Note: the PDK is modified. The flow below ran on ASAP7 with modified .lib files, in which the cells' delays, pin capacitances and power were randomly rescaled. The results are therefore not those of the original ASAP7. The other PDK files (.lef, .gds, wire RC) are unchanged.

<file path="src/rtl/clk_divider_prog.sv">
// clk_divider_prog: multi-channel programmable clock divider.
// Each channel divides clk by 2*half[i] with a 50% duty cycle and emits a
// one-cycle tick on every rising edge of its output. New half-period values
// enter via a single-entry pending slot. A value is applied only at the
// target channel's terminal count, so every output half-period is complete
// and no runt pulse is produced. If the target channel is idle, the value is
// applied at once.
module clk_divider_prog #(
  parameter  int CNT_W    = 26,
  parameter  int NUM_CH   = 2,
  parameter  int DEF_HALF = 50000000,
  localparam int CH_W     = (NUM_CH > 1) ? $clog2(NUM_CH) : 1
) (
  input  logic              clk,
  input  logic              rst_n,
  input  logic [NUM_CH-1:0] en,
  input  logic              load_valid,
  input  logic [CH_W-1:0]   load_ch,
  input  logic [CNT_W-1:0]  load_half,
  output logic              load_ready,
  output logic              load_err,
  output logic [NUM_CH-1:0] clkout,
  output logic [NUM_CH-1:0] tick
);

  // One extra bit so the channel-range test also works when NUM_CH is a
  // power of two (then no index can be out of range and the test is 0).
  localparam int                CHX_W      = CH_W + 1;
  localparam logic [CNT_W-1:0]  DEF_HALF_V = CNT_W'(DEF_HALF);
  localparam logic [CNT_W-1:0]  ONE        = CNT_W'(1);

  // A half-period of zero has no meaning; the shortest legal value is 1.
  function automatic logic [CNT_W-1:0] clamp_half(input logic [CNT_W-1:0] v);
    return (v == '0) ? ONE : v;
  endfunction

  logic [CNT_W-1:0]  cnt  [NUM_CH];
  logic [CNT_W-1:0]  half [NUM_CH];
  logic [NUM_CH-1:0] term;
  logic [NUM_CH-1:0] apply;

  logic              pend_vld;
  logic [CH_W-1:0]   pend_ch;
  logic [CNT_W-1:0]  pend_half;

  logic              accept;
  logic              ch_bad;

  assign load_ready = ~pend_vld;
  assign accept     = load_valid & load_ready;
  assign ch_bad     = ({1'b0, load_ch} >= CHX_W'(NUM_CH));

  // Terminal-count detection and pending-value application per channel.
  always_comb begin
    term  = '0;
    apply = '0;
    for (int i = 0; i < NUM_CH; i++) begin
      term[i]  = en[i] && (cnt[i] == (half[i] - ONE));
      apply[i] = pend_vld && (pend_ch == CH_W'(i)) && (term[i] || !en[i]);
    end
  end

  // Per-channel counter, square-wave output, rise strobe and active half-period.
  always_ff @(posedge clk or negedge rst_n) begin
    if (!rst_n) begin
      clkout <= '0;
      tick   <= '0;
      for (int i = 0; i < NUM_CH; i++) begin
        cnt[i]  <= '0;
        half[i] <= DEF_HALF_V;
      end
    end else begin
      for (int i = 0; i < NUM_CH; i++) begin
        // The new value takes effect for the half-period that starts now.
        if (apply[i]) begin
          half[i] <= pend_half;
        end
        if (!en[i]) begin
          cnt[i]    <= '0;
          clkout[i] <= 1'b0;
          tick[i]   <= 1'b0;
        end else if (term[i]) begin
          cnt[i]    <= '0;
          clkout[i] <= ~clkout[i];
          tick[i]   <= ~clkout[i];
        end else begin
          cnt[i]    <= cnt[i] + ONE;
          tick[i]   <= 1'b0;
        end
      end
    end
  end

  // Pending-slot occupancy and invalid-channel error strobe.
  always_ff @(posedge clk or negedge rst_n) begin
    if (!rst_n) begin
      pend_vld <= 1'b0;
      load_err <= 1'b0;
    end else begin
      load_err <= accept & ch_bad;
      if (accept && !ch_bad) begin
        pend_vld <= 1'b1;
      end else if (|apply) begin
        pend_vld <= 1'b0;
      end
    end
  end

  // Pending-slot payload; only meaningful while pend_vld is set.
  always_ff @(posedge clk) begin
    if (accept && !ch_bad) begin
      pend_ch   <= load_ch;
      pend_half <= clamp_half(load_half);
    end
  end

endmodule
</file>
<file path="config.mk">
export PLATFORM = asap7
export DESIGN_NAME = clk_divider_prog
export DESIGN_NICKNAME = d
export VERILOG_FILES = /design/src/rtl/clk_divider_prog.sv
export SDC_FILE = /design/constraint.sdc
export NUM_CORES = 1
export LEC_CHECK = 0
export BUFFER_PORTS_ARGS = -buffer_cell BUFx2_ASAP7_75t_R
export CAP_MARGIN = 30
export CORE_MARGIN = 0.5
export CORE_UTILIZATION = 67
export CORNER = TC
export CTS_CLUSTER_SIZE = 12
export DETAILED_ROUTE_END_ITERATION = 10
export PLACE_DENSITY = 0.94
export SKIP_LAST_GASP = 1
export SLEW_MARGIN = 20
export SYNTH_ARGS = -nofsm -noshare
export SYNTH_HDL_FRONTEND = slang
export SYNTH_SLANG_ARGS = --single-unit
export TC_NLDM_LIB_FILES = /design/modified/asap7sc7p5t_AO_RVT_TT_nldm_211120.lib /design/modified/asap7sc7p5t_INVBUF_RVT_TT_nldm_220122.lib /design/modified/asap7sc7p5t_OA_RVT_TT_nldm_211120.lib /design/modified/asap7sc7p5t_SIMPLE_RVT_TT_nldm_211120.lib /design/modified/asap7sc7p5t_SEQ_RVT_TT_nldm_220123.lib
</file>
<file path="constraint.sdc">
# times in ps, capacitances in fF
create_clock -name clk -period 1000 [get_ports clk]
set_input_delay 100 -clock clk [delete_from_list [all_inputs] [get_ports clk]]
set_output_delay 100 -clock clk [all_outputs]
set_load 10 [all_outputs]
</file>
<file path="asap7_excerpts/config.mk">
# From asap7/config.mk (excerpt)
# A value set with ?= is a default, which the design's own settings replace.
export DONT_USE_CELLS          = *x1p*_ASAP7* *xp*_ASAP7*
export DONT_USE_CELLS          += SDF* ICG*
export PLACE_DENSITY ?= 0.60
export MIN_ROUTING_LAYER       ?= M2
export MIN_CLK_ROUTING_LAYER   ?= M4
export MAX_ROUTING_LAYER       ?= M7
</file>
<file path="asap7_excerpts/tech.lef">
# From asap7/lef/asap7_tech_1x_201209.lef (excerpt)
LAYER M1
  TYPE ROUTING ;
  DIRECTION VERTICAL ;
  PITCH 0.036 ;
  WIDTH 0.018 ;
END M1
LAYER M2
  TYPE ROUTING ;
  DIRECTION HORIZONTAL ;
  WIDTH 0.018 ;
  PITCH 0.045 0.036 ;
END M2
LAYER M3
  TYPE ROUTING ;
  DIRECTION VERTICAL ;
  PITCH 0.036 ;
  WIDTH 0.018 ;
END M3
LAYER M4
  TYPE ROUTING ;
  DIRECTION HORIZONTAL ;
  PITCH 0.048 ;
  WIDTH 0.024 ;
END M4
LAYER M5
  TYPE ROUTING ;
  DIRECTION VERTICAL ;
  PITCH 0.048 ;
  WIDTH 0.024 ;
END M5
LAYER M6
  TYPE ROUTING ;
  DIRECTION HORIZONTAL ;
  PITCH 0.064 ;
  WIDTH 0.032 ;
END M6
LAYER M7
  TYPE ROUTING ;
  DIRECTION VERTICAL ;
  PITCH 0.064 ;
  WIDTH 0.032 ;
  TYPE ROUTING ;
  DIRECTION VERTICAL ;
END M7
# From asap7/lef/asap7sc7p5t_28_R_1x_220121a.lef (excerpt)
SITE asap7sc7p5t
  CLASS CORE ;
  SIZE 0.054 BY 0.270 ;
END asap7sc7p5t
</file>
<file path="asap7_excerpts/setRC.tcl">
# From asap7/setRC.tcl (excerpt)
# kohm/um and fF/um, for estimates until the routed wires are extracted.
set_layer_rc -layer M2 -resistance 4.62311E-02 -capacitance 1.84542E-01
set_layer_rc -layer M3 -resistance 3.63251E-02 -capacitance 1.53955E-01
set_layer_rc -layer M4 -resistance 2.03083E-02 -capacitance 1.89434E-01
set_layer_rc -layer M5 -resistance 1.93005E-02 -capacitance 1.71593E-01
set_layer_rc -layer M6 -resistance 1.18619E-02 -capacitance 1.76146E-01
set_layer_rc -layer M7 -resistance 1.25311E-02 -capacitance 1.47030E-01
set_wire_rc -signal -resistance 3.23151E-02 -capacitance 1.73323E-01
set_wire_rc -clock -resistance 5.13971E-02 -capacitance 1.44549E-01
</file>
<file path="asap7_excerpts/modified/cells.lib">
/* modified .lib (not the original values) */
/* An excerpt, not the whole library; the values are the modified ones that the flow read. Cells:
   for some kinds of gate, the type with the most total area after synthesis. Some cells of the
   worst setup path after layout are included. Some of that path's arcs have their delay table, with
   only the index points near the path's slews and loads. Where several tables fit an arc's edges,
   the slowest sets its delay; tables that set no delay on this path are left out. Further tables
   are examples, with their first few index points only. All files have the units and conditions of
   the first. Other cells, attributes and tables are omitted. */
/* /design/modified/asap7sc7p5t_AO_RVT_TT_nldm_211120.lib (modified) */
library (asap7sc7p5t_AO_RVT_TT_nldm_211120) {
  delay_model : table_lookup;
  capacitive_load_unit (1,ff);
  leakage_power_unit : "1pW";
  time_unit : "1ps";
  voltage_unit : "1V";
  nom_voltage : 0.7;
  lu_table_template (delay_template_7x7_x1) {
    variable_1 : input_net_transition;
    variable_2 : total_output_net_capacitance;
  }
  cell (AOI21x1_ASAP7_75t_R) {
    area : 0.11664;
    leakage_power () {
      value : 225.987;
    }
    pin (Y) {
      direction : output;
      function : "(!A1 * !B) + (!A2 * !B)";
    }
    pin (A1) {
      direction : input;
      capacitance : 1.09027;
    }
    pin (A2) {
      direction : input;
      capacitance : 0.944023;
    }
    pin (B) {
      direction : input;
      capacitance : 1.11168;
    }
  }
  cell (AOI22x1_ASAP7_75t_R) {
    area : 0.1458;
    pin (Y) {
      direction : output;
      function : "(!A1 * !B1) + (!A1 * !B2) + (!A2 * !B1) + (!A2 * !B2)";
      timing () {
        related_pin : "A2";
        timing_sense : negative_unate;
        timing_type : combinational;
        when : "(A1 * !B1 * B2)";
        cell_rise (delay_template_7x7_x1) {
          index_1 ("40, 80, 160");
          index_2 ("0.72, 1.44");
          values ( \
            "37.4409, 44.6007", \
            "48.6484, 58.2626", \
            "64.197, 76.778" \
          );
        }
      }
    }
    pin (A1) {
      direction : input;
      capacitance : 1.04983;
    }
    pin (A2) {
      direction : input;
      capacitance : 1.18136;
    }
    pin (B1) {
      direction : input;
      capacitance : 0.957906;
    }
    pin (B2) {
      direction : input;
      capacitance : 1.09892;
    }
  }
}
/* /design/modified/asap7sc7p5t_INVBUF_RVT_TT_nldm_220122.lib (modified) */
library (asap7sc7p5t_INVBUF_RVT_TT_nldm_211120) {
  lu_table_template (delay_template_7x7_x1) {
    variable_1 : input_net_transition;
    variable_2 : total_output_net_capacitance;
  }
  cell (BUFx2_ASAP7_75t_R) {
    area : 0.0729;
    leakage_power () {
      value : 381.993;
    }
    pin (Y) {
      direction : output;
      function : "A";
    }
    pin (A) {
      direction : input;
      capacitance : 0.582364;
    }
  }
  cell (BUFx3_ASAP7_75t_R) {
    area : 0.08748;
    pin (Y) {
      direction : output;
      function : "A";
      timing () {
        related_pin : "A";
        timing_sense : positive_unate;
        timing_type : combinational;
        cell_fall (delay_template_7x7_x1) {
          index_1 ("5, 10, 20");
          index_2 ("23.04, 46.08, 92.16");
          values ( \
            "51.6167, 82.4356, 143.879", \
            "53.7431, 84.5816, 146.042", \
            "58.009, 88.815, 150.27" \
          );
        }
      }
    }
    pin (A) {
      direction : input;
      capacitance : 0.686253;
    }
  }
  cell (INVx1_ASAP7_75t_R) {
    area : 0.04374;
    leakage_power () {
      value : 86.97;
    }
    pin (Y) {
      direction : output;
      function : "!A";
      timing () {
        related_pin : "A";
        timing_sense : negative_unate;
        timing_type : combinational;
        cell_rise (delay_template_7x7_x1) {
          index_1 ("5, 10, 20");
          index_2 ("0.72, 1.44");
          values ( \
            "9.80815, 13.9746", \
            "12.3531, 16.4946", \
            "16.4623, 21.6814" \
          );
        }
      }
    }
    pin (A) {
      direction : input;
      capacitance : 0.508341;
    }
  }
}
/* /design/modified/asap7sc7p5t_OA_RVT_TT_nldm_211120.lib (modified) */
library (asap7sc7p5t_OA_RVT_TT_nldm_211120) {
  lu_table_template (delay_template_7x7_x1) {
    variable_1 : input_net_transition;
    variable_2 : total_output_net_capacitance;
  }
  cell (OA211x2_ASAP7_75t_R) {
    area : 0.11664;
    leakage_power () {
      value : 266.189;
    }
    pin (Y) {
      direction : output;
      function : "(A1 * B * C) + (A2 * B * C)";
    }
    pin (A1) {
      direction : input;
      capacitance : 0.375831;
    }
    pin (A2) {
      direction : input;
      capacitance : 0.398019;
    }
    pin (B) {
      direction : input;
      capacitance : 0.303235;
    }
    pin (C) {
      direction : input;
      capacitance : 0.31143;
    }
  }
  cell (OA31x2_ASAP7_75t_R) {
    area : 0.2187;
    pin (Y) {
      direction : output;
      function : "(A1 * B1) + (A2 * B1) + (A3 * B1)";
      timing () {
        related_pin : "A3";
        timing_sense : positive_unate;
        timing_type : combinational;
        cell_fall (delay_template_7x7_x1) {
          index_1 ("20, 40");
          index_2 ("5.76, 11.52, 23.04");
          values ( \
            "40.4645, 51.5343, 72.3328", \
            "46.2402, 57.3653, 78.1686" \
          );
        }
      }
    }
    pin (A1) {
      direction : input;
      capacitance : 0.678952;
    }
    pin (A2) {
      direction : input;
      capacitance : 0.682464;
    }
    pin (A3) {
      direction : input;
      capacitance : 0.819003;
    }
    pin (B1) {
      direction : input;
      capacitance : 0.386386;
    }
  }
}
/* /design/modified/asap7sc7p5t_SIMPLE_RVT_TT_nldm_211120.lib (modified) */
library (asap7sc7p5t_SIMPLE_RVT_TT_nldm_211120) {
  lu_table_template (delay_template_7x7_x1) {
    variable_1 : input_net_transition;
    variable_2 : total_output_net_capacitance;
  }
  power_lut_template (power_template_7x7_x1) {
    variable_1 : input_transition_time;
    variable_2 : total_output_net_capacitance;
  }
  cell (AND3x1_ASAP7_75t_R) {
    area : 0.08748;
    leakage_power () {
      value : 145.094;
    }
    pin (Y) {
      direction : output;
      function : "(A * B * C)";
      internal_power () {
        related_pin : "C";
        rise_power (power_template_7x7_x1) {
          index_1 ("5, 10");
          index_2 ("0.72, 1.44");
          values ( \
            "0.0596129, 0.0622133", \
            "0.0576526, 0.0601338" \
          );
        }
      }
    }
    pin (A) {
      direction : input;
      capacitance : 0.418726;
    }
    pin (B) {
      direction : input;
      capacitance : 0.392641;
    }
    pin (C) {
      direction : input;
      capacitance : 0.392126;
    }
  }
  cell (AND4x1_ASAP7_75t_R) {
    area : 0.10206;
    pin (Y) {
      direction : output;
      function : "(A * B * C * D)";
      timing () {
        related_pin : "A";
        timing_sense : positive_unate;
        timing_type : combinational;
        cell_rise (delay_template_7x7_x1) {
          index_1 ("80, 160, 320");
          index_2 ("5.76, 11.52");
          values ( \
            "124.391, 168.204", \
            "144.298, 188.07", \
            "173.365, 217.064" \
          );
        }
      }
    }
    pin (A) {
      direction : input;
      capacitance : 0.42218;
    }
    pin (B) {
      direction : input;
      capacitance : 0.39229;
    }
    pin (C) {
      direction : input;
      capacitance : 0.390006;
    }
    pin (D) {
      direction : input;
      capacitance : 0.403123;
    }
  }
  cell (NAND2x1_ASAP7_75t_R) {
    area : 0.08748;
    leakage_power () {
      value : 118.606;
    }
    pin (Y) {
      direction : output;
      function : "(!A) + (!B)";
      timing () {
        related_pin : "A";
        timing_sense : negative_unate;
        timing_type : combinational;
        cell_rise (delay_template_7x7_x1) {
          index_1 ("5, 10, 20");
          index_2 ("0.72, 1.44");
          values ( \
            "13.1789, 16.9435", \
            "15.3575, 19.2456", \
            "20.0034, 23.8182" \
          );
        }
      }
    }
    pin (A) {
      direction : input;
      capacitance : 0.871361;
    }
    pin (B) {
      direction : input;
      capacitance : 0.871491;
    }
  }
  cell (NOR3x1_ASAP7_75t_R) {
    area : 0.16038;
    leakage_power () {
      value : 165.824;
    }
    pin (Y) {
      direction : output;
      function : "(!A * !B * !C)";
      timing () {
        related_pin : "A";
        timing_sense : negative_unate;
        timing_type : combinational;
        cell_rise (delay_template_7x7_x1) {
          index_1 ("5, 10, 20");
          index_2 ("0.72, 1.44");
          values ( \
            "11.4542, 15.1889", \
            "13.1376, 16.9759", \
            "16.1336, 20.5476" \
          );
        }
      }
    }
    pin (A) {
      direction : input;
      capacitance : 1.05267;
    }
    pin (B) {
      direction : input;
      capacitance : 1.02257;
    }
    pin (C) {
      direction : input;
      capacitance : 0.98816;
    }
  }
  cell (OR3x1_ASAP7_75t_R) {
    area : 0.08748;
    leakage_power () {
      value : 192.634;
    }
    pin (Y) {
      direction : output;
      function : "(A) + (B) + (C)";
    }
    pin (A) {
      direction : input;
      capacitance : 0.550103;
    }
    pin (B) {
      direction : input;
      capacitance : 0.514348;
    }
    pin (C) {
      direction : input;
      capacitance : 0.514614;
    }
  }
  cell (OR4x1_ASAP7_75t_R) {
    area : 0.10206;
    pin (Y) {
      direction : output;
      function : "(A) + (B) + (C) + (D)";
      timing () {
        related_pin : "C";
        timing_sense : positive_unate;
        timing_type : combinational;
        cell_fall (delay_template_7x7_x1) {
          index_1 ("40, 80, 160");
          index_2 ("0.72, 1.44");
          values ( \
            "56.6306, 62.0067", \
            "64.5542, 70.1704", \
            "76.2947, 82.1726" \
          );
        }
      }
    }
    pin (A) {
      direction : input;
      capacitance : 0.554443;
    }
    pin (B) {
      direction : input;
      capacitance : 0.513225;
    }
    pin (C) {
      direction : input;
      capacitance : 0.509433;
    }
    pin (D) {
      direction : input;
      capacitance : 0.527526;
    }
  }
  cell (OR5x1_ASAP7_75t_R) {
    area : 0.11664;
    pin (Y) {
      direction : output;
      function : "(A) + (B) + (C) + (D) + (E)";
      timing () {
        related_pin : "E";
        timing_sense : positive_unate;
        timing_type : combinational;
        cell_fall (delay_template_7x7_x1) {
          index_1 ("10, 20, 40");
          index_2 ("0.72, 1.44, 2.88");
          values ( \
            "61.4197, 67.3873, 77.0047", \
            "63.9075, 69.882, 79.4915", \
            "68.1719, 74.1645, 83.7603" \
          );
        }
      }
    }
    pin (A) {
      direction : input;
      capacitance : 0.480495;
    }
    pin (B) {
      direction : input;
      capacitance : 0.43679;
    }
    pin (C) {
      direction : input;
      capacitance : 0.435246;
    }
    pin (D) {
      direction : input;
      capacitance : 0.435831;
    }
    pin (E) {
      direction : input;
      capacitance : 0.470528;
    }
  }
  cell (TIEHIx1_ASAP7_75t_R) {
    area : 0.04374;
    leakage_power () {
      value : 1.43801;
    }
    pin (H) {
      direction : output;
      function : "1";
    }
  }
  cell (XNOR2x2_ASAP7_75t_R) {
    area : 0.16038;
    leakage_power () {
      value : 352.44;
    }
    pin (Y) {
      direction : output;
      function : "(A * B) + (!A * !B)";
      timing () {
        related_pin : "A";
        timing_sense : positive_unate;
        timing_type : combinational;
        when : "B";
        cell_rise (delay_template_7x7_x1) {
          index_1 ("5, 10");
          index_2 ("1.44, 2.88");
          values ( \
            "24.802, 28.9877", \
            "26.1096, 30.2948" \
          );
        }
      }
      internal_power () {
        related_pin : "B";
        when : "!A";
        rise_power (power_template_7x7_x1) {
          index_1 ("5, 10");
          index_2 ("1.44, 2.88");
          values ( \
            "0.445619, 0.452751", \
            "0.442016, 0.448853" \
          );
        }
      }
    }
    pin (A) {
      direction : input;
      capacitance : 0.700312;
    }
    pin (B) {
      direction : input;
      capacitance : 0.677051;
    }
  }
}
/* /design/modified/asap7sc7p5t_SEQ_RVT_TT_nldm_220123.lib (modified) */
library (asap7sc7p5t_SEQ_RVT_TT_nldm_220123) {
  lu_table_template (delay_template_7x7) {
    variable_1 : input_net_transition;
    variable_2 : total_output_net_capacitance;
  }
  power_lut_template (passive_power_template_7x1) {
    variable_1 : input_transition_time;
  }
  cell (DFFASRHQNx1_ASAP7_75t_R) {
    area : 0.37908;
    leakage_power () {
      value : 429.947;
    }
    pin (QN) {
      direction : output;
      function : "IQN";
      timing () {
        related_pin : "CLK";
        timing_sense : non_unate;
        timing_type : rising_edge;
        cell_rise (delay_template_7x7) {
          index_1 ("10, 20");
          index_2 ("2.88, 5.76");
          values ( \
            "68.7323, 83.2636", \
            "72.1967, 86.7229" \
          );
        }
      }
    }
    pin (CLK) {
      direction : input;
      capacitance : 0.430496;
      internal_power () {
        when : "(!D * !RESETN * !SETN * !QN)";
        rise_power (passive_power_template_7x1) {
          index_1 ("5, 10, 20");
          values ( \
            "0.152198, 0.150542, 0.14776" \
          );
        }
      }
    }
    pin (D) {
      direction : input;
      capacitance : 0.522361;
    }
    pin (RESETN) {
      direction : input;
      capacitance : 0.688005;
    }
    pin (SETN) {
      direction : input;
      capacitance : 1.00389;
    }
    ff (IQN,IQNN) {
      clear : "!SETN";
      clocked_on : "CLK";
      next_state : "!D";
      preset : "!RESETN";
    }
  }
}
</file>
Results with the modified .lib:
---- Cells and area after synthesis, for the excerpt's cell types ----
instances and area
  cell                           number  total area (um^2)
  DFFASRHQNx1                    109     41.320
  XNOR2x2                        56      8.981
  AND3x1                         62      5.424
  NAND2x1                        62      5.424
  BUFx2                          59      4.301
  AOI21x1                        34      3.966
  AOI22x1                        26      3.791
  OA211x2                        32      3.732
  AND4x1                         30      3.062
  OR3x1                          25      2.187
  OR4x1                          17      1.735
  INVx1                          27      1.181
  OR5x1                          10      1.166
  BUFx3                          10      0.875
  NOR3x1                         3       0.481
  OA31x2                         2       0.437
  TIEHIx1                        1       0.044
  types not in the excerpt (22)  224     30.720
  all cells                      789     118.827

---- Slew, load and delay along the final worst setup path ----
With extracted wires. A load is pins plus wire; the timer also models wire resistance, so a delay can differ from the table's value at that load.
start of the path
  path type ............................... reg2reg
  clock arrival at the launching flip-flop .. 110.5 ps
arcs
  cell         pins     edges       wire delay to the input (ps)  slew at the input (ps)  fanout  load capacitance (fF)  arc delay (ps)
  DFFASRHQNx1  CLK->QN  rise->rise  0.0                           18.4                    6       4.39                   79.0
  AND4x1       B->Y     rise->rise  0.7                           55.7                    18      11.17                  155.7
  AND4x1       A->Y     rise->rise  1.9                           202.4                   7       6.02                   153.6
  AOI21x1      A2->Y    rise->fall  1.0                           118.1                   1       0.73                   36.6
  OR4x1        C->Y     fall->fall  0.1                           44.2                    1       0.65                   56.9
  OR5x1        E->Y     fall->fall  0.1                           17.9                    2       1.93                   72.6
  OA31x2       A3->Y    fall->fall  0.1                           34.0                    28      16.11                  62.7
  OR3x1        C->Y     fall->fall  3.6                           71.8                    1       0.95                   53.1
  BUFx3        A->Y     fall->fall  0.1                           19.1                    26      34.04                  65.2
  AOI22x1      A2->Y    fall->rise  14.4                          118.4                   1       0.73                   56.3
end of the path
  data arrival time ....................... 923.9 ps
  data required time ...................... 1079.9 ps
  path slack .............................. 155.9 ps

Results with the modified .lib:
==> parameters.txt <==
Parameter                              Value

Synthesis
  Fraction of registers with async set or reset after synthesis    0.801
  Number of distinct library cells after synthesis    39
  Top cells by area, synth    DFFASRHQNx1 35%, XNOR2x2 7.6%, DFFHQNx1 6.6%
  Predominant post-synthesis flop cell    DFFASRHQNx1
  Number of storage elements in the synthesis netlist    136
  Synthesis warning total    1
  Mapped Area    roughly 120 µm²
  Sequential-to-total area share from yosys stat    0.414
  Mean instance size in the synthesized netlist    between 0.15 and 0.2 µm²
  Leading area contributor after synthesis    DFFASRHQNx1
  Area share of the leading cell type in the synthesized netlist    0.348
  Gate count of the mapped netlist    789

Run status
  Outcome    complete, no violations

Timing
  Final Skew    between 8 and 9 ps
  Total negative slack    0 ps
  Fin. max-slew vios    0
  Maximum clock frequency    between 1000 and 1500 MHz
  Total setup violations reported at the end of the flow    0
  Worst-Margin Slew    216 ps
  Tmin final    844 ps
  Relative slew slack    0.325
  Setup repair after global routing missed its margin    false
  Number of hold violations in the final report    0
  Tcrit/Tclk final    0.844

Worst setup path
  Maximum fanout count along the critical path    28
  Logic depth of the worst register-to-register path    9
  Data arrival time of the worst path    between 900 and 1000 ps
  Kind of launch point of the worst setup path    register
  Start of the worst register-to-register path    half[2]
  Crit. End Element    register
  Setup slack of the most critical reg-to-reg path    between 150 and 200 ps
  Critical path class    register to register
  Data required time of the critical path    ~1100 ps
  Worst flop-to-flop path endpoint    half[18]

Power and ir drop
  Portion of total power attributed to combinational logic    0.361
  Cell Int Power    269 µW
  Sw Share    0.436
  Relative contribution of sequential cells to total power    0.384
  Worst VDD drop    between 1 and 1.5 mV
  Total power density per cell area    between 3000 and 4000 nW/µm²
  Part of the power in the clock network    0.255
  Total leakage power    159 nW
  P_sw    ~210 µW

Clocking
  CTS tree    built
  Deepest clock path buffer count    2
  Clock latency reported for the late side of the worst-skew pair    ~110 ps
  Buffer cell driving the clock tree root    BUFx4
  Total CTS buffers    17
  Number of hold buffers added after cts    0
  H-tree depth    4
  Post-CTS Setup Repair Bufs    0
  Number of clock sinks    roughly 140
  Worst-path clk slew    18 ps
  Cells resized by post-CTS repair    0

Placement
  DPL Wire Length    approximately 1.4 mm
  Count of input and output buffers    36
  Weighted congestion at the end of routability-driven global placement    0.570
  Area after detailed placement    approximately 120 µm²

Finish
  Number of nets in the layout    approximately 910
  Total non-filler cell area in the finished layout    about 130 µm²
  Area growth from synthesis to layout    8.31%
  Area of combinational cells with multiple inputs    just over 60 µm²
  Antenna cell count    0
  Most frequent cells in the layout    109 x DFFASRHQNx1, 109 x TIEHIx1, 62 x NAND2x1, 62 x AND3x1, 56 x XNOR2x2
  Number of fillers in the final layout    781
  Area taken by flip-flops and latches    ~49 µm²
  Proportion of layout cells with a drive suffix above 1    0.322

Global routing
  Pin count of the biggest net entering global routing    75
  Overall track demand over capacity in global routing    0.121
  Wire length of the first global-routing pass    3.28 mm
  Vias in the first global route    approximately 7,000
  Overflow left after global routing    0

Job
  Reported max-cap violation count    0

Drt
  Per-cell routed wire length    2.01 µm
  Antenna-violating nets left    0
  Drt first pass iters    4
  Wire length on M4    164 µm
  Post-route DRC violation count    0
  Via count normalized by instance count    around 8
  WL M3    around 1.1 mm
  Final wirelength    between 1.5 and 2 mm
  Wire length on M2    around 700 µm
  DR vias    7,732
  Initial DRC Count    approximately 350

Floorplanning
  Boundary pin count    38
  Die span in y    about 14 µm
  Die area    roughly 200 µm²
  Core Region    175 µm²
  Row cnt    49
  Die width    roughly 14 µm
  Initial core utilization    0.679

Min path
  Type of the most critical hold path    input pin to async pin
worst max-delay path, stage by stage, from the launching register on:
cell,delay (ps)
DFFASRHQNx1,79
AND4x1,156
AND4x1,154
AOI21x1,37
OR4x1,57
OR5x1,73
OA31x2,63
OR3x1,53
BUFx3,65
AOI22x1,56
cell usage after synthesis (7+ instances only):
| cell type | n |
|---|---|
| AND5x1 | 15 |
| XOR2x2 | 29 |
| OA211x2 | 32 |
| OR5x1 | 10 |
| OR4x1 | 17 |
| NAND3x1 | 7 |
| NAND2x1 | 62 |
| INVx1 | 27 |
| AOI21x1 | 34 |
| BUFx3 | 10 |
| AND3x1 | 62 |
| BUFx2 | 59 |
| AOI22x1 | 26 |
| OAI21x1 | 16 |
| OR2x2 | 15 |
| AND2x2 | 51 |
| DFFASRHQNx1 | 109 |
| OR3x1 | 25 |
| AO21x1 | 10 |
| XNOR2x2 | 56 |
| OA21x2 | 28 |
| DFFHQNx1 | 27 |
| AND4x1 | 30 |
cell type report:
type,instances,area share
clock inverters,8,0.00487
flip-flops and latches,136,0.382
well taps,98,0.0222
clock buffers,24,0.0361
inverters,28,0.00963
multi-input cells,547,0.483
tie cells,110,0.0374
repair buffers,41,0.0245
worst max-delay path by stage:
stage / start / end / slack [ps] / cells past startpoint
after floorplan: half[34] / tick[0] / 343 / 11
after global placement: half[0] / half[16] / 192 / 9
after detailed placement: half[0] / half[18] / 177 / 9
after CTS: half[2] / half[18] / 168 / 9
after global routing: half[2] / half[18] / 130 / 9
final: half[2] / half[18] / 156 / 9
power groups by stage:
| stage | sequential (mW) | clock, mW | combinational, mW |
|---|---|---|---|
| finish | 0.183 | 0.122 | 0.173 |
| global placement | 0.183 | 0 | 0.167 |
| CTS | 0.182 | 0.122 | 0.172 |
| detailed placement | 0.183 | 0 | 0.171 |
| floorplan | 0.172 | 0 | 0.156 |
| global route | 0.187 | 0.128 | 0.182 |
state kept, by name, summed over array words and instances, names as in the netlist:
register	count
clkout	2
cnt	52
half	52
pend_ch	1
pend_half	26
pend_vld	1
tick	2
cells by family (layout without fill, tap and decap cells):
group,after synthesis,count (layout),share of synthesized area
AOI/OAI and AO/OA,158,158,0.162
xor gates and xnor gates,86,86,0.116
buffers and inverters,104,101,0.0621
DFF,136,136,0.414
other,2,110,0.000736
and+or+nand+nor,303,303,0.245
layer usage:
metal  share of wire  GRT usage
M4             0.082     0.0302
M5             0.019     0.0259
M3              0.55      0.258
M2              0.35      0.278
M6                 0          0
M7                 0          0
through the flow:
| stage | hold slack (ps) | power [mW] | util | setup slack (ps) | instances |
|---|---|---|---|---|---|
| after floorplan | 65.2 | 0.328 | - | 343 | 897 |
| after global placement | 68.9 | 0.349 | 0.705 | 192 | 960 |
| after detailed placement | 69.2 | 0.354 | 0.705 | 177 | 960 |
| after CTS | 10.5 | 0.476 | 0.735 | 168 | 992 |
| after global routing | 5.60 | 0.496 | 0.735 | 130 | 992 |
| final | 9.00 | 0.478 | 0.735 | 156 | 992 |
(Power assumes the default switching activity.)
